File: src/rtl/fifo_read_sequencer_pkg.sv
// fifo_seq_pkg: shared definitions for the FIFO read sequencer.
//   STATE_W       width of the FSM state / fsm_state_o
//   fsm_state_t   state encoding (IDLE=0 .. WAIT_HYBD=4)
package fifo_seq_pkg;

    localparam int STATE_W = 3;

    typedef enum logic [STATE_W-1:0] {
        IDLE      = 3'd0,
        WAIT_TX   = 3'd1,
        READ      = 3'd2,
        WAIT_LOOP = 3'd3,
        WAIT_HYBD = 3'd4
    } fsm_state_t;

endpackage

File: src/rtl/fifo_read_sequencer_if.sv
// fifo_read_sequencer_if: handshake and FIFO read bus of the sequencer.
//   Inputs to the sequencer : sync_done, tx_w_done, loop_done, hybd_done,
//                             bypass_hybd, fifo_empty[NUM_CH]
//   Outputs of the sequencer: r_en, rd_strobe, ch_sel, burst_cnt, stall,
//                             fsm_state_o
//   master = sequencer side, slave = environment side.
interface fifo_read_sequencer_if #(
    parameter int NUM_CH      = 4,
    parameter int LOG2_NUM_CH = 2,
    parameter int CNT_W       = 8
);
    import fifo_seq_pkg::*;

    logic                   sync_done;
    logic                   tx_w_done;
    logic                   loop_done;
    logic                   hybd_done;
    logic                   bypass_hybd;
    logic [NUM_CH-1:0]      fifo_empty;
    logic                   r_en;
    logic                   rd_strobe;
    logic [LOG2_NUM_CH-1:0] ch_sel;
    logic [CNT_W-1:0]       burst_cnt;
    logic                   stall;
    logic [STATE_W-1:0]     fsm_state_o;

    modport master (
        input  sync_done, tx_w_done, loop_done, hybd_done, bypass_hybd, fifo_empty,
        output r_en, rd_strobe, ch_sel, burst_cnt, stall, fsm_state_o
    );

    modport slave (
        output sync_done, tx_w_done, loop_done, hybd_done, bypass_hybd, fifo_empty,
        input  r_en, rd_strobe, ch_sel, burst_cnt, stall, fsm_state_o
    );
endinterface

File: src/rtl/fifo_read_sequencer_rd_pacer.sv
// rd_pacer: strobe pacing and channel round-robin for the READ state.
//   clk, reset   clock, synchronous active-high reset
//   active       high while the sequencer is in READ
//   fifo_empty   per-channel empty flags
//   rd_strobe    read pulse to channel ch_sel
//   stall        strobe slot blocked by an empty FIFO
//   frame_done   final strobe of the last channel (this cycle)
//   ch_sel       current channel
//   burst_cnt    strobes issued on the current channel
module rd_pacer #(
    parameter int NUM_CH      = 4,
    parameter int LOG2_NUM_CH = 2,
    parameter int BURST_LEN   = 100,
    parameter int CNT_W       = 8,
    parameter int RD_DIV      = 2
) (
    input  logic                   clk,
    input  logic                   reset,
    input  logic                   active,
    input  logic [NUM_CH-1:0]      fifo_empty,
    output logic                   rd_strobe,
    output logic                   stall,
    output logic                   frame_done,
    output logic [LOG2_NUM_CH-1:0] ch_sel,
    output logic [CNT_W-1:0]       burst_cnt
);
    localparam int DIV_W = (RD_DIV > 1) ? $clog2(RD_DIV) : 1;

    logic [DIV_W-1:0]       div_cnt_reg, div_cnt_next;
    logic [CNT_W-1:0]       burst_cnt_reg, burst_cnt_next;
    logic [LOG2_NUM_CH-1:0] ch_sel_reg, ch_sel_next;
    logic [NUM_CH-1:0]      empty_hit;
    logic                   slot, sel_empty, last_strobe, last_ch;

    // Empty flag of the selected channel, built as an AND-OR mux so that
    // non-power-of-two channel counts never index out of range.
    for (genvar gi = 0; gi < NUM_CH; gi++) begin : g_empty_mux
        assign empty_hit[gi] = (ch_sel_reg == LOG2_NUM_CH'(gi)) && fifo_empty[gi];
    end

    assign sel_empty   = |empty_hit;
    assign slot        = active && (div_cnt_reg == '0);
    assign rd_strobe   = slot && !sel_empty;
    assign stall       = slot && sel_empty;
    assign last_strobe = rd_strobe && (burst_cnt_reg == CNT_W'(BURST_LEN - 1));
    assign last_ch     = (ch_sel_reg == LOG2_NUM_CH'(NUM_CH - 1));
    assign frame_done  = last_strobe && last_ch;
    assign ch_sel      = ch_sel_reg;
    assign burst_cnt   = burst_cnt_reg;

    always_comb begin
        div_cnt_next   = div_cnt_reg;
        burst_cnt_next = burst_cnt_reg;
        ch_sel_next    = ch_sel_reg;
        if (!active) begin
            // Holding everything at zero outside READ makes every entry
            // to READ start from channel 0, count 0, strobe slot.
            div_cnt_next   = '0;
            burst_cnt_next = '0;
            ch_sel_next    = '0;
        end else if (stall) begin
            // Freeze on the slot until the FIFO has data again.
        end else if (last_strobe) begin
            // Restart the cadence so the next channel strobes immediately.
            div_cnt_next   = '0;
            burst_cnt_next = '0;
            ch_sel_next    = last_ch ? '0 : ch_sel_reg + LOG2_NUM_CH'(1);
        end else begin
            if (rd_strobe) begin
                burst_cnt_next = burst_cnt_reg + CNT_W'(1);
            end
            div_cnt_next = (div_cnt_reg == DIV_W'(RD_DIV - 1)) ? '0
                                                               : div_cnt_reg + DIV_W'(1);
        end
    end

    always_ff @(posedge clk) begin
        if (reset) begin
            div_cnt_reg   <= '0;
            burst_cnt_reg <= '0;
            ch_sel_reg    <= '0;
        end else begin
            div_cnt_reg   <= div_cnt_next;
            burst_cnt_reg <= burst_cnt_next;
            ch_sel_reg    <= ch_sel_next;
        end
    end
endmodule

File: src/rtl/fifo_read_sequencer.sv
// fifo_read_sequencer: read-side controller for the ECG sample FIFO bank.
// After sync it reads BURST_LEN samples from each of NUM_CH FIFOs in turn,
// then waits for loop / hybrid / transmit-window handshakes per frame.
//   clk    sole clock, rising edge
//   reset  synchronous, active-high
//   bus    fifo_read_sequencer_if.master (handshakes in, read bus out)
module fifo_read_sequencer
    import fifo_seq_pkg::*;
#(
    parameter int NUM_CH      = 4,
    parameter int LOG2_NUM_CH = 2,
    parameter int BURST_LEN   = 100,
    parameter int CNT_W       = 8,
    parameter int RD_DIV      = 2
) (
    input  logic clk,
    input  logic reset,
    fifo_read_sequencer_if.master bus
);
    fsm_state_t state_reg, state_next;
    logic       frame_done;

    rd_pacer #(
        .NUM_CH      (NUM_CH),
        .LOG2_NUM_CH (LOG2_NUM_CH),
        .BURST_LEN   (BURST_LEN),
        .CNT_W       (CNT_W),
        .RD_DIV      (RD_DIV)
    ) u_rd_pacer (
        .clk        (clk),
        .reset      (reset),
        .active     (state_reg == READ),
        .fifo_empty (bus.fifo_empty),
        .rd_strobe  (bus.rd_strobe),
        .stall      (bus.stall),
        .frame_done (frame_done),
        .ch_sel     (bus.ch_sel),
        .burst_cnt  (bus.burst_cnt)
    );

    // Each handshake is only looked at in the state that consumes it, so
    // early or stray pulses are dropped rather than remembered.
    always_comb begin
        state_next = state_reg;
        case (state_reg)
            IDLE:      if (bus.sync_done) state_next = READ;
            WAIT_TX:   if (bus.tx_w_done) state_next = READ;
            READ:      if (frame_done)    state_next = WAIT_LOOP;
            WAIT_LOOP: if (bus.loop_done) state_next = bus.bypass_hybd ? WAIT_TX : WAIT_HYBD;
            WAIT_HYBD: if (bus.hybd_done) state_next = WAIT_TX;
            default:                      state_next = IDLE;
        endcase
    end

    always_ff @(posedge clk) begin
        if (reset) begin
            state_reg <= IDLE;
        end else begin
            state_reg <= state_next;
        end
    end

    assign bus.r_en        = (state_reg == READ) || (state_reg == WAIT_LOOP) ||
                             (state_reg == WAIT_HYBD);
    assign bus.fsm_state_o = state_reg;
endmodule

File: src/flat_wrapper.sv
// flat-port wrapper written by rule: the top's interface ports become plain ports
module fifo_read_sequencer_flat import fifo_seq_pkg::*;
#(
    parameter int NUM_CH      = 4,
    parameter int LOG2_NUM_CH = 2,
    parameter int BURST_LEN   = 100,
    parameter int CNT_W       = 8,
    parameter int RD_DIV      = 2
)
  (clk, reset, bus_sync_done, bus_tx_w_done, bus_loop_done, bus_hybd_done, bus_bypass_hybd, bus_fifo_empty, bus_r_en, bus_rd_strobe, bus_ch_sel, bus_burst_cnt, bus_stall, bus_fsm_state_o);
  fifo_read_sequencer_if #(.NUM_CH(NUM_CH), .LOG2_NUM_CH(LOG2_NUM_CH), .CNT_W(CNT_W)) bus_i ();
  input  logic clk;
  input  logic reset;
  input wire logic [$bits(bus_i.sync_done)-1:0] bus_sync_done;
  input wire logic [$bits(bus_i.tx_w_done)-1:0] bus_tx_w_done;
  input wire logic [$bits(bus_i.loop_done)-1:0] bus_loop_done;
  input wire logic [$bits(bus_i.hybd_done)-1:0] bus_hybd_done;
  input wire logic [$bits(bus_i.bypass_hybd)-1:0] bus_bypass_hybd;
  input wire logic [$bits(bus_i.fifo_empty)-1:0] bus_fifo_empty;
  output wire logic [$bits(bus_i.r_en)-1:0] bus_r_en;
  output wire logic [$bits(bus_i.rd_strobe)-1:0] bus_rd_strobe;
  output wire logic [$bits(bus_i.ch_sel)-1:0] bus_ch_sel;
  output wire logic [$bits(bus_i.burst_cnt)-1:0] bus_burst_cnt;
  output wire logic [$bits(bus_i.stall)-1:0] bus_stall;
  output wire logic [$bits(bus_i.fsm_state_o)-1:0] bus_fsm_state_o;
  assign bus_i.sync_done = bus_sync_done;
  assign bus_i.tx_w_done = bus_tx_w_done;
  assign bus_i.loop_done = bus_loop_done;
  assign bus_i.hybd_done = bus_hybd_done;
  assign bus_i.bypass_hybd = bus_bypass_hybd;
  assign bus_i.fifo_empty = bus_fifo_empty;
  assign bus_r_en = bus_i.r_en;
  assign bus_rd_strobe = bus_i.rd_strobe;
  assign bus_ch_sel = bus_i.ch_sel;
  assign bus_burst_cnt = bus_i.burst_cnt;
  assign bus_stall = bus_i.stall;
  assign bus_fsm_state_o = bus_i.fsm_state_o;
  fifo_read_sequencer #(.NUM_CH(NUM_CH), .LOG2_NUM_CH(LOG2_NUM_CH), .BURST_LEN(BURST_LEN), .CNT_W(CNT_W), .RD_DIV(RD_DIV)) u_core (.clk(clk), .reset(reset), .bus(bus_i));
endmodule
File: config.mk
export PLATFORM = ihp-sg13g2
export DESIGN_NAME = fifo_read_sequencer_flat
export DESIGN_NICKNAME = d
export VERILOG_FILES = /design/src/rtl/fifo_read_sequencer_pkg.sv /design/src/rtl/fifo_read_sequencer_if.sv /design/src/rtl/fifo_read_sequencer_rd_pacer.sv /design/src/rtl/fifo_read_sequencer.sv /design/src/flat_wrapper.sv
export SDC_FILE = /design/constraint.sdc
export NUM_CORES = 1
export LEC_CHECK = 0
export BUFFER_PORTS_ARGS = -buffer_cell sg13g2_buf_2
export CELL_PAD_IN_SITES_DETAIL_PLACEMENT = 1
export CELL_PAD_IN_SITES_GLOBAL_PLACEMENT = 1
export CORE_UTILIZATION = 36
export DETAILED_ROUTE_END_ITERATION = 8
export GPL_TIMING_DRIVEN = 0
export PLACE_DENSITY = 0.87
export SLEW_MARGIN = 10
export SYNTH_ARGS = -nofsm -noshare
export SYNTH_HDL_FRONTEND = slang
export SYNTH_SLANG_ARGS = --single-unit
export TNS_END_PERCENT = 20
File: constraint.sdc
create_clock -name clk -period 1.2 [get_ports clk]
set_clock_uncertainty 0.05 [all_clocks]
set_input_delay 0.06 -clock clk [delete_from_list [all_inputs] [get_ports clk]]
set_output_delay 0.06 -clock clk [all_outputs]
set_load 0.02 [all_outputs]
# After elaboration in Yosys (flattened, before gate mapping)
# Index checks and enable logic that the tools add are counted.
# totals
in_bits	11
ff_bits	14
elab_cells	55
output_inout_bits	16
# classes
n_bitwise	3
n_mux	12
n_addsub	3
n_eq_ne	13
reduce_logical	20
# op_table
operator	count
two-way mux 3 bit	6
two-way mux 8 bit	2
one-hot mux 3 bit (5 select lines)	1
logical AND 1 bit	9
adder 8 x 1 -> 8 bit, second input constant	1
equality test 8 x 7 -> 1 bit, second input constant	1
!= test 2 bit, second input constant	4
equality test 3 x 2 -> 1 bit, second input constant	2
AND reduction 5 bit	1
equality test 2 bit, second input constant	2
AND reduction 2 bit	2
OR reduction 4 bit	1
equality test 3 x 1 -> 1 bit, second input constant	1
equality test 3 bit, second input constant	1
logical NOT 3 bit	1
inverter 1 bit	3
adder 2 x 1 -> 2 bit, second input constant	1
equality test 2 x 1 -> 1 bit, second input constant	1
logical NOT 2 bit	1
logical OR 1 bit	2
two-way mux 1 bit	2
two-way mux 2 bit	1
!= test 2 x 1 -> 1 bit, second input constant	1
nonzero test 2 bit	1
3 further kinds	3

# Longest topological paths before layout
# Gate-level depths: netlist of the first run.
# logic_depth
ltp_word	9
ltp_mapped	6
depth_no_buf	5

# Hierarchy
# From an unflattened synthesis of the first run, not the netlist that was laid out.
# unflattened
cells_unflattened	99
area_unflattened_um2	1549.5
# modules_own_cells
module	seq_area_each_um2	cells_per_inst	instances	area_each_um2
rd_pacer	538.9	73	1	1179.4
fifo_read_sequencer	147.0	26	1	370.1

# Least setup slack after synthesis of the first run
# No wires, ideal clock.
# synth_timing
kind	reg-to-reg
startpoint	reg u_core.u_rd_pacer.ch_sel_reg[0], in the netlist u_core.u_rd_pacer.ch_sel[0]
endpoint	reg u_core.u_rd_pacer.ch_sel_reg[1], in the netlist u_core.u_rd_pacer.ch_sel[1]
arrival_time_ps	1120
period_less_slack_ps	1294
path_buffers	1
required_ps	1026
setup_time_ps	124
stages_incl_launch_ff	7
setup_slack_ps	-94
path_cell_list	dfrbpq_1 > mux4_1 > or4_1 > buf_4 > inv_2 > nand4_1 > a21oi_1
# synth_between
elab_chain_cells	7
word_cells_on_any_way	17
cone_classes	1 x add/sub; 3 x eq/ne; 1 x mux; 1 x bitwise; 11 x reduce/logical
# synth_rtl
element	line	rtl
start: declaration	fifo_read_sequencer_rd_pacer.sv:31	logic [LOG2_NUM_CH-1:0] ch_sel_reg, ch_sel_next;
start signal: assignment	fifo_read_sequencer_rd_pacer.sv:85	ch_sel_reg <= ch_sel_next;
equality test 2 x 1 -> 1 bit (tied with other cells)	fifo_read_sequencer_rd_pacer.sv:38	assign empty_hit[gi] = (ch_sel_reg == LOG2_NUM_CH'(gi)) && fifo_empty[gi];
logical AND 1 bit	fifo_read_sequencer_rd_pacer.sv:38	
OR reduction 4 bit (*)	fifo_read_sequencer_rd_pacer.sv:41	assign sel_empty = |empty_hit;
logical NOT 1 bit (*)	fifo_read_sequencer_rd_pacer.sv:43	assign rd_strobe = slot && !sel_empty;
logical AND 1 bit (*)	fifo_read_sequencer_rd_pacer.sv:43	
net bus_rd_strobe	flat_wrapper.sv:21	output wire logic [$bits(bus_i.rd_strobe)-1:0] bus_rd_strobe;
logical AND 1 bit (*)	fifo_read_sequencer_rd_pacer.sv:45	assign last_strobe = rd_strobe && (burst_cnt_reg == CNT_W'(BURST_LEN - 1));
AND reduction 2 bit (no source line) (*)	n/a	
# The timed path passes the listed nets; every way through them passes the cells marked *.
# A chain may end at the register's enable or synchronous reset.

# Worst setup path after layout of the first run
# layout_timing
startpoint	reg u_core.u_rd_pacer.ch_sel_reg[0], in the netlist u_core.u_rd_pacer.ch_sel[0]
endpoint	reg u_core.u_rd_pacer.burst_cnt_reg[5], in the netlist u_core.u_rd_pacer.burst_cnt[5]
# layout_between
elab_chain_cells	8
word_cells_on_any_way	17
cone_classes	3 x eq/ne; 1 x mux; 1 x bitwise; 12 x reduce/logical
# layout_rtl
element	line	rtl
equality test 2 x 1 -> 1 bit (tied with other cells)	fifo_read_sequencer_rd_pacer.sv:38	
logical AND 1 bit	fifo_read_sequencer_rd_pacer.sv:38	
OR reduction 4 bit (*)	fifo_read_sequencer_rd_pacer.sv:41	
logical NOT 1 bit	fifo_read_sequencer_rd_pacer.sv:43	
logical AND 1 bit	fifo_read_sequencer_rd_pacer.sv:43	
logical AND 1 bit	fifo_read_sequencer_rd_pacer.sv:45	
nonzero test 2 bit (no source line)	n/a	
AND reduction 2 bit (no source line)	n/a	
end signal: assignment	fifo_read_sequencer_rd_pacer.sv:84	burst_cnt_reg <= burst_cnt_next;
end: declaration	fifo_read_sequencer_rd_pacer.sv:30	logic [CNT_W-1:0] burst_cnt_reg, burst_cnt_next;
# Every way passes the cells marked *; elsewhere a longest branch is shown, timed or not.

==> results of run 1 <==
[cells in the mapped netlist, drive strengths merged]
master  instances  area, um2
dfrbpq         14        686
a21oi          11       99.8
o21ai           8       72.6
inv             5       29.0
nand2           5       36.3
nor3            5       45.4
nand3           4       36.3
nor2            4       29.0
or3             4       52.6
buf             3       74.4
nand2b          3       27.2
nand3b          3       38.1
nand4           3       32.7
nor4            3       43.5
or2             3       29.0
or4             3       43.5
a221oi          2       29.0
nor2b           2       18.1
a21o            1       12.7
and2            1       9.07
and4            1       14.5
mux4            1       38.1
tiehi           1       7.26
xnor2           1       14.5
[routing by layer]
| metal | share of wire [%] | global-route usage, % |
|---|---|---|
| Metal5 | 0 | 0 |
| Metal4 | 2.2 | 0 |
| Metal2 | 58 | 14.5 |
| Metal3 | 39 | 7.34 |
[report_power, final]
| group | internal [mW] | switching (mW) | total, mW |
|---|---|---|---|
| combinational | 0.0763 | 0.0669 | 0.143 |
| sequential | 0.636 | 0.00991 | 0.646 |
| clock | 0.0597 | 0.0934 | 0.153 |
[cell families after synthesis]
| logic type | Yosys count | synth area share (%) |
|---|---|---|
| buffers and inverters | 8 | 6.81 |
| other | 1 | 0.478 |
| DFF | 14 | 45.2 |
| and+or+nand+nor | 44 | 30.0 |
| muxes | 1 | 2.51 |
| xor gates and xnor gates | 1 | 0.956 |
| AOI/OAI and AO/OA | 22 | 14.1 |
[worst reg2reg max path, stage delays in order, from the launching register on]
cell and delay [ns]:
dfrbpq_2 0.22, mux4_1 0.23, or4_1 0.19, buf_8 0.10
buf_8 0.07, or2_2 0.12, a221oi_1 0.14
[worst paths after layout]
path | slack (ns) | startpoint | endpoint | cells after the start
min reg2reg | 0.26 | u_core.bus.fsm_state_o[2] | u_core.bus.fsm_state_o[1] | 1
min | 0.03 | bus_hybd_done | u_core.bus.fsm_state_o[0] | 3
max reg2reg | -0.05 | u_core.u_rd_pacer.ch_sel[0] | u_core.u_rd_pacer.burst_cnt[5] | 6
max | -0.05 | u_core.u_rd_pacer.ch_sel[0] | u_core.u_rd_pacer.burst_cnt[5] | 6
[through the flow]
step	utilization, %	power (mW)
floorplan	-	0.726
global placement	47.7	0.762
detailed placement	48.2	0.769
CTS	52.1	0.942
global route	53.6	0.980
finish	53.6	0.943
[what timing repair did]
item                                    in CTS  in global routing
hold buffers                                 1                  0
gates resized for setup                      8                  8
pin swaps                                   14                  6
endpoints found under the hold margin        4                  0
endpoints found under the setup margin      11                 14
setup buffers                                4                  3
[cell type report]
| cell class | instances | area, um2 | area share, % |
|---|---|---|---|
| timing repair buffer | 37 | 397 | 19.0 |
| tie | 14 | 102 | 4.87 |
| sequential | 14 | 691 | 33.1 |
| buffer | 3 | 83.5 | 4.00 |
| multi-input combinational | 68 | 744 | 35.7 |
| inverter | 5 | 34.5 | 1.65 |
| clock buffer | 4 | 34.5 | 1.65 |
==> impl_metrics.tcl, run 1 <==
set metrics [dict create \
    layout_setup_ws_ns -0.0530 \
    crit_chain "mux4_1 > or4_1 > buf_8 > buf_8 > or2_2 > a221oi_1" \
    hold_slack_ns 0.0315 \
    taps 0 \
    htreeDepth 1 \
    start_util_pct 39.0 \
    drv_cap 0 \
    p_leak_nw 107 \
    wl_per_cell_um 24.3 \
    final_common_cell "buf_2" \
    final_cell_count_no_fill 145 \
    drc_errors 0 \
    yosys_warnings 1 \
    ys_seq_area_share_pct 45.2 \
    die_w_um 100 \
    peakVddDrop_v 0.00226 \
    violations "negative setup slack" \
    max_stage_delay_ns 0.23 \
    fp-row-count 16 \
    die_height_um 100 \
    rsz0062_at_grt "yes" \
    place_inst 133 \
    cp-end-kind "flop" \
    clockBufferDepth 2 \
    track_usage_pct 5.24 \
    drt_iter0_markers 47 \
    cp_common_cell "buf_8" \
    cp_slowest_cell "mux4_1" \
    hpwl_um 2760 \
    portBuffers 26 \
    p_per_area_nw_per_um2 452 \
    fmaxAchievable_mhz 798 \
    wl_metal3_um 1390 \
    first_pass_iters 4 \
    clk_pin_slew_worst_paths_ns 0.08 \
    synth.avg_cell_area_um2 16.7 \
    hp-class "in -> reg" \
    antenna_found_initial 0 \
    netlist_instances 91 \
    path_delay_family "simple AND/OR/NAND/NOR gates" \
    ant_nets 0 \
    syn_area_um2 1520 \
    final_hold_viol_count 0 \
    final_cell_mix "buf_2, tiehi, dfrbpq_1, a21oi_1, o21ai_1" \
    area_delta_synth_final_pct 37.4 \
    place_area_um2 1880 \
    drv_slew 0 \
    status "finished with violations" \
    root_buffer "buf_2" \
    final_area_um2 2090 \
    worst_pin_slew_ns 0.225 \
    min_period_over_period_pct 104 \
    crit_arrival_ns 1.24 \
    synth-seq-cells 14 \
    cts_tree "done" \
    viasPerCell 5.74 \
    grt_pass1_wl_um 5570 \
    min_period_ns 1.25 \
    routabilityCongestion 0.474 \
    relSlewSlack_pct 91.0 \
    fanout_violations 0 \
    ios 27 \
    setup_viol_count_final 7 \
    core_um2 3890 \
    grt_overflow_total 0 \
    drive_above_1_share_pct 32.4 \
    vias 833 \
    cp-start-kind "flop" \
    cts_buffers 3 \
    path_buf_inv 2 \
    wl_metal4_um 78 \
    dieArea_um2 9990 \
    tns_ns -0.174 \
    cp.required_ns 1.19 \
    critPathKind "reg -> reg" \
    dp_slack_ns -0.243 \
    grt_max_degree 9 \
    clock_sinks 14 \
    wirelength_um 3530 \
    clock_latency_ns 0.17 \
    finalNetCount 157 \
    diodes 0 \
    grt_pass1_vias 892 \
    largest_reg_flops 8 \
    crit_fanout 4 \
    yosysUniqueCellTypes 29 \
    fill_cells 286 \
    drt-metal2-wl_um 2060 \
]
Note: power is estimated with default switching activity, not from simulation.
==> run 2: changes to the inputs <==
--- a/config.mk
+++ b/config.mk
@@ -8,6 +8,7 @@
 export BUFFER_PORTS_ARGS = -buffer_cell sg13g2_buf_2
 export CELL_PAD_IN_SITES_DETAIL_PLACEMENT = 1
 export CELL_PAD_IN_SITES_GLOBAL_PLACEMENT = 1
+export CORE_MARGIN = 25
 export CORE_UTILIZATION = 36
 export DETAILED_ROUTE_END_ITERATION = 8
 export GPL_TIMING_DRIVEN = 0
==> run 2 against run 1 <==
Effect of this change: the run still ends with negative setup slack unresolved; utilization rose by 0.42 points; worst setup slack improved by 0.027 ns; maximum frequency rose by 2.2%; wire length rose by 10%; global-route usage fell by 0.82 points; critical path type unchanged; die area rose by 32%; sequential power barely moved; clock-buffer cell count did not move; design area rose by 0.78%.
==> impl_metrics.tcl, run 2 (synthesis gave the netlist of run 1 again) <==
set metrics [dict create \
    status "finished with violations" \
    violations "negative setup slack" \
    r2r_start "u_core.u_rd_pacer.ch_sel[0]" \
    final_hold_viol_count 0 \
    rsz0062_at_grt "yes" \
    post-route-util_pct 54.1 \
    reg2reg_depth 7 \
    drc_errors 0 \
    cp.required_ns 1.22 \
    fanout_violations 0 \
    min_period_over_period_pct 102 \
    diodes 0 \
    die_w_um 115 \
    clock_latency_ns 0.18 \
    largest_reg_flops 8 \
    relSlewSlack_pct 91.2 \
    fill_cells 277 \
    grt_max_degree 9 \
    fp-row-count 16 \
    wl_per_cell_um 27.2 \
    ios 27 \
    place_inst 133 \
    multi_input_area_um2 742 \
    hpwl_um 3040 \
    first_pass_iters 4 \
    combPwrFrac_pct 16.0 \
    hold_end "u_core.bus.fsm_state_o[0]" \
    min_period_ns 1.23 \
    cp_slowest_cell "mux4_1" \
    fmaxAchievable_mhz 816 \
    cp-start-kind "flop" \
    routabilityCongestion 0.501 \
    cp_common_cell "buf_16" \
    grt_overflow_total 0 \
    p_per_area_nw_per_um2 454 \
    portBuffers 26 \
    cp-end-kind "flop" \
    taps 0 \
    cts_tree "done" \
    drv_slew 0 \
    clockBufferDepth 2 \
    p_seq_share_pct 67.7 \
    htreeDepth 1 \
    max_stage_delay_ns 0.23 \
    clk_pin_slew_worst_paths_ns 0.08 \
    hp-class "in -> reg" \
    switching_share_pct 18.5 \
    layout_setup_ws_ns -0.0257 \
    crit_fanout 8 \
    track_usage_pct 4.42 \
    final_common_cell "buf_2" \
    dieArea_um2 13200 \
    viasPerCell 6.01 \
    grt_pass1_vias 918 \
    drv_cap 0 \
    path_buf_inv 3 \
    tns_ns -0.0533 \
    intPower_uw 777 \
    hp-start "bus_hybd_done" \
    critPathKind "reg -> reg" \
    final_cell_count_no_fill 143 \
    p_leak_nw 108 \
    p_total_uw 954 \
    vias 860 \
    ant_nets 0 \
    clock_sinks 14 \
    crit_arrival_ns 1.24 \
    core_um2 3890 \
    setup_viol_count_final 4 \
    drive_above_1_share_pct 32.2 \
    finalNetCount 155 \
    drt_iter0_markers 50 \
    grt_pass1_wl_um 6220 \
    antenna_found_initial 0 \
    cts_buffers 3 \
    worst_pin_slew_ns 0.222 \
    final_cell_mix "buf_2, tiehi, dfrbpq_1, a21oi_1, o21ai_1" \
    area_delta_synth_final_pct 38.5 \
    timing.hold.worst_path_depth 3 \
    p_clk_share_pct 16.3 \
    die_height_um 115 \
    r2r-end "u_core.u_rd_pacer.ch_sel[1]" \
    seqCellArea_um2 691 \
    root_buffer "buf_2" \
    reg2reg_slack_ns -0.03 \
    start_util_pct 39.0 \
    p_sw_uw 177 \
    path_delay_family "buffers and inverters" \
    wirelength_um 3890 \
    peakVddDrop_v 0.00452 \
    crit_chain "mux4_1 > or4_1 > buf_8 > buf_16 > buf_16 > o21ai_1 > a21oi_1" \
]
## run 2: tightest hold or removal path, stage by stage
cell and delay, ns:
buf_2 0.06, nand3_1 0.04, a221oi_1 0.06
## run 2: metrics by stage
stage / instance area [um2] / hold slack (ns) / worst slack, ns
after global placement: 1850 / 0.170 / -0.0640
after floorplan: 1620 / 0.0627 / -0.0194
after global routing: 2100 / 0.00782 / -0.114
after detailed placement: 1880 / 0.176 / -0.230
after CTS: 2070 / 0.0249 / -0.0375
final: 2100 / 0.0310 / -0.0257
## run 2: how the worst max path moves through the flow
stage                                startpoint                             end  depth (start not counted)
global route        u_core.u_rd_pacer.ch_sel[0]  u_core.u_rd_pacer.burst_cnt[5]                          5
finish              u_core.u_rd_pacer.ch_sel[0]     u_core.u_rd_pacer.ch_sel[1]                          7
detailed placement  u_core.u_rd_pacer.ch_sel[0]  u_core.u_rd_pacer.burst_cnt[7]                          7
global placement    u_core.u_rd_pacer.ch_sel[0]  u_core.u_rd_pacer.burst_cnt[5]                          5
CTS                 u_core.u_rd_pacer.ch_sel[0]     u_core.u_rd_pacer.ch_sel[1]                          7
floorplan           u_core.u_rd_pacer.ch_sel[0]  u_core.u_rd_pacer.burst_cnt[4]                          6
## run 2: area by class of cell
cell class                      instances  area share, %
Buffer                                  3           3.97
Clock buffer                            4           1.64
Inverter                                5           1.90
Multi-Input combinational cell         68           35.3
Sequential cell                        14           32.9
Tie cell                               14           4.83
Timing Repair Buffer                   35           19.5
## run 2: power groups by stage
stage                     registers [mW]  clock network (mW)  logic, mW
after floorplan                    0.662                   0     0.0648
after global placement             0.659                   0      0.104
after detailed placement           0.659                   0      0.112
after CTS                          0.643               0.166      0.149
after global routing               0.644               0.186      0.165
final                              0.646               0.155      0.153
## run 2: layer usage
metal	track usage, %	vias to the layer above	share of wire (%)	wire (um)
Metal1	-	439	-	-
Metal2	12.2	410	57	2230
Metal3	6.10	11	41	1610
Metal4	0.110	0	1.3	50
Metal5	0	-	0	0
## run 2: timing repair
action	CTS	global route
setup buffers	5	0
pin swaps	7	3
endpoints found under the hold margin	4	0
resized for setup	10	6
gates cloned	0	0
hold buffers	1	0
setup endpoints to repair	12	14
==> run 3: changes to the inputs <==
--- a/config.mk
+++ b/config.mk
@@ -12,9 +12,10 @@
 export CORE_UTILIZATION = 36
 export DETAILED_ROUTE_END_ITERATION = 8
 export GPL_TIMING_DRIVEN = 0
-export PLACE_DENSITY = 0.87
+export PLACE_DENSITY = 0.88
 export SLEW_MARGIN = 10
 export SYNTH_ARGS = -nofsm -noshare
 export SYNTH_HDL_FRONTEND = slang
+export SYNTH_HIERARCHICAL = 1
 export SYNTH_SLANG_ARGS = --single-unit
 export TNS_END_PERCENT = 20
==> run 3 against run 2 <==
Effect of this change: utilization is 1.2 points higher; maximum frequency down 0.15%; via count up 6.9%; combinational power fell by 38%; wire length grew 5.9%; clock power barely moved; the flow still finishes with violations (negative setup slack); clock-buffer cell count unchanged; worst setup slack got worse by 0.0018 ns; register-to-register slack hardly changed; largest power group unchanged; synthesized area grew 2.0%; sequential power shrank 2%.
==> impl_metrics.tcl, run 3 <==
set metrics [dict create \
    status "finished with violations" \
    violations "negative setup slack" \
    p_total_uw 880 \
    crit_arrival_ns 1.22 \
    synth_common_cells "dfrbpq_1, nor2_1, nand2b_1, o21ai_1" \
    rsz0062_at_grt "yes" \
    wl_metal4_um 105 \
    clockBufferDepth 2 \
    layout_setup_ws_ns -0.0275 \
    ant_nets 0 \
    p_per_area_nw_per_um2 406 \
    final_cell_mix "buf_2, buf_1, tiehi, dfrbpq_1" \
    p_leak_nw 99.3 \
    fanout_violations 0 \
    die_w_um 116 \
    grt_overflow_total 0 \
    grt_pass1_vias 908 \
    synthFlopType "dfrbpq_1" \
    hold_slack_ns 0.0445 \
    drc_errors 0 \
    drv_slew 0 \
    antenna_found_initial 0 \
    vias 919 \
    grt_max_degree 9 \
    synth-seq-cells 14 \
    wl_per_cell_um 25.4 \
    dieArea_um2 13400 \
    drv_cap 0 \
    cp_slowest_cell "dfrbpq_2" \
    path_buf_inv 1 \
    die_height_um 116 \
    finalNetCount 174 \
    fill_cells 294 \
    drt_iter0_markers 86 \
    track_usage_pct 4.07 \
    cp-start-kind "flop" \
    clock_latency_ns 0.18 \
    hpwl_um 3030 \
    crit_chain "nand2b_2 > nor2_2 > nand2b_1 > or2_1 > buf_8 > nor2_2 > and3_1 > a22oi_1 > o21ai_1" \
    ys_seq_area_share_pct 44.3 \
    relSlewSlack_pct 90.9 \
    grt_pass1_wl_um 6170 \
    setup_viol_count_final 7 \
    synth.avg_cell_area_um2 15.7 \
    post-route-util_pct 55.3 \
    fp-row-count 16 \
    cp.required_ns 1.20 \
    yosysUniqueCellTypes 26 \
    critPathKind "reg -> reg" \
    synth.area.top_cells "dfrbpq_1, nor2_1, nand2b_1" \
    peakVddDrop_v 0.00441 \
    ios 27 \
    clock_sinks 14 \
    fmaxAchievable_mhz 815 \
    diodes 0 \
    max_stage_delay_ns 0.23 \
    clk_pin_slew_worst_paths_ns 0.08 \
    wl_metal3_um 1640 \
    start_util_pct 39.5 \
    routabilityCongestion 0.533 \
    htreeDepth 1 \
    drt-metal2-wl_um 2370 \
    wirelength_um 4120 \
    crit_fanout 5 \
    path_delay_family "simple AND/OR/NAND/NOR gates" \
    dp_slack_ns -0.344 \
    area_delta_synth_final_pct 39.8 \
    tns_ns -0.0924 \
    worst_pin_slew_ns 0.229 \
    hp-class "in -> reg" \
    yosysTopAreaCell "dfrbpq_1" \
    core_um2 3920 \
    taps 0 \
    synth_top_area_share_pct 44.3 \
    viasPerCell 5.67 \
    final_common_cell "buf_2" \
    synth_most_common_cell "dfrbpq_1" \
    netlist_instances 99 \
    cts_tree "done" \
    syn_area_um2 1550 \
    portBuffers 26 \
    final_hold_viol_count 0 \
    cp_common_cell "nor2_2" \
    cp-end-kind "flop" \
    cts_buffers 3 \
    largest_reg_flops 8 \
    drive_above_1_share_pct 28.4 \
    yosys_warnings 5 \
    min_period_over_period_pct 102 \
    min_period_ns 1.23 \
    root_buffer "buf_2" \
    first_pass_iters 4 \
]
==> run 3: cell types whose count changed after synthesis, sizes merged, moves of 3 or more <==
cell,delta
xnor2,+3
mux2,+3
nor2,+5
nor2b,+3
nand2b,+4
a21oi,-6
==> run 3: area by class of cell <==
class,count,area [um2],share of cell area [%]
plain buffers,2,30.8,1.42
clock buffers,4,34.5,1.59
inverters,5,32.7,1.51
multi-input cells,76,840,38.8
flip-flops and latches,14,695,32.1
tie cells,14,102,4.69
repair buffers,47,432,19.9
==> run 3: final timing paths <==
path	from	depth (start not counted)	end	slack, ns
max reg2reg	u_core/bus.fsm_state_o[2]	9	u_core/bus.fsm_state_o[0]	-0.03
min reg2reg	u_core/u_rd_pacer/burst_cnt[6]	2	u_core/u_rd_pacer/burst_cnt[6]	0.31
min	bus_loop_done	3	u_core/bus.fsm_state_o[2]	0.04
max	u_core/bus.fsm_state_o[2]	9	u_core/bus.fsm_state_o[0]	-0.03
==> run 3: layer usage <==
layer	global-route usage, %	part of all wire (%)
Metal5	0	0
Metal4	0	2.6
Metal3	5.37	40
Metal2	11.7	57
==> run 3: per-stage QoR <==
| step | instance area [um2] | std cells |
|---|---|---|
| after CTS | 2100 | 158 |
| final | 2170 | 162 |
| after detailed placement | 1920 | 140 |
| after global placement | 1890 | 137 |
| after floorplan | 1660 | 111 |
| after global routing | 2170 | 162 |
==> run 3: cells by family after synthesis <==
| logic type | Yosys count | share of synthesized area (%) |
|---|---|---|
| xor gates and xnor gates | 4 | 3.75 |
| muxes | 4 | 5.97 |
| and+or+nand+nor | 55 | 34.2 |
| AOI/OAI and AO/OA | 13 | 7.73 |
| other | 2 | 0.937 |
| DFF | 14 | 44.3 |
| buffers and inverters | 7 | 3.16 |
==> run 3: what timing repair did <==
item,CTS,global route
setup endpoints to repair,14,14
endpoints found under the hold margin,1,0
hold buffers,1,0
setup buffers,14,7
resized for setup,8,9
pin swaps,4,7
==> run 3: where the power goes <==
part | total, mW | switching [mW] | internal, mW
Sequential | 0.630 | 0.00210 | 0.628
Clock | 0.155 | 0.0955 | 0.0597
Combinational | 0.0944 | 0.0494 | 0.0450
==> run 3: worst reg2reg max path: cells and delay by family (launching register included) <==
kind / cells / stage delay [ns]
buffers and inverters: 1 / 0.09
DFF: 1 / 0.23
AOI/OAI and AO/OA: 2 / 0.16
and+or+nand+nor: 6 / 0.57
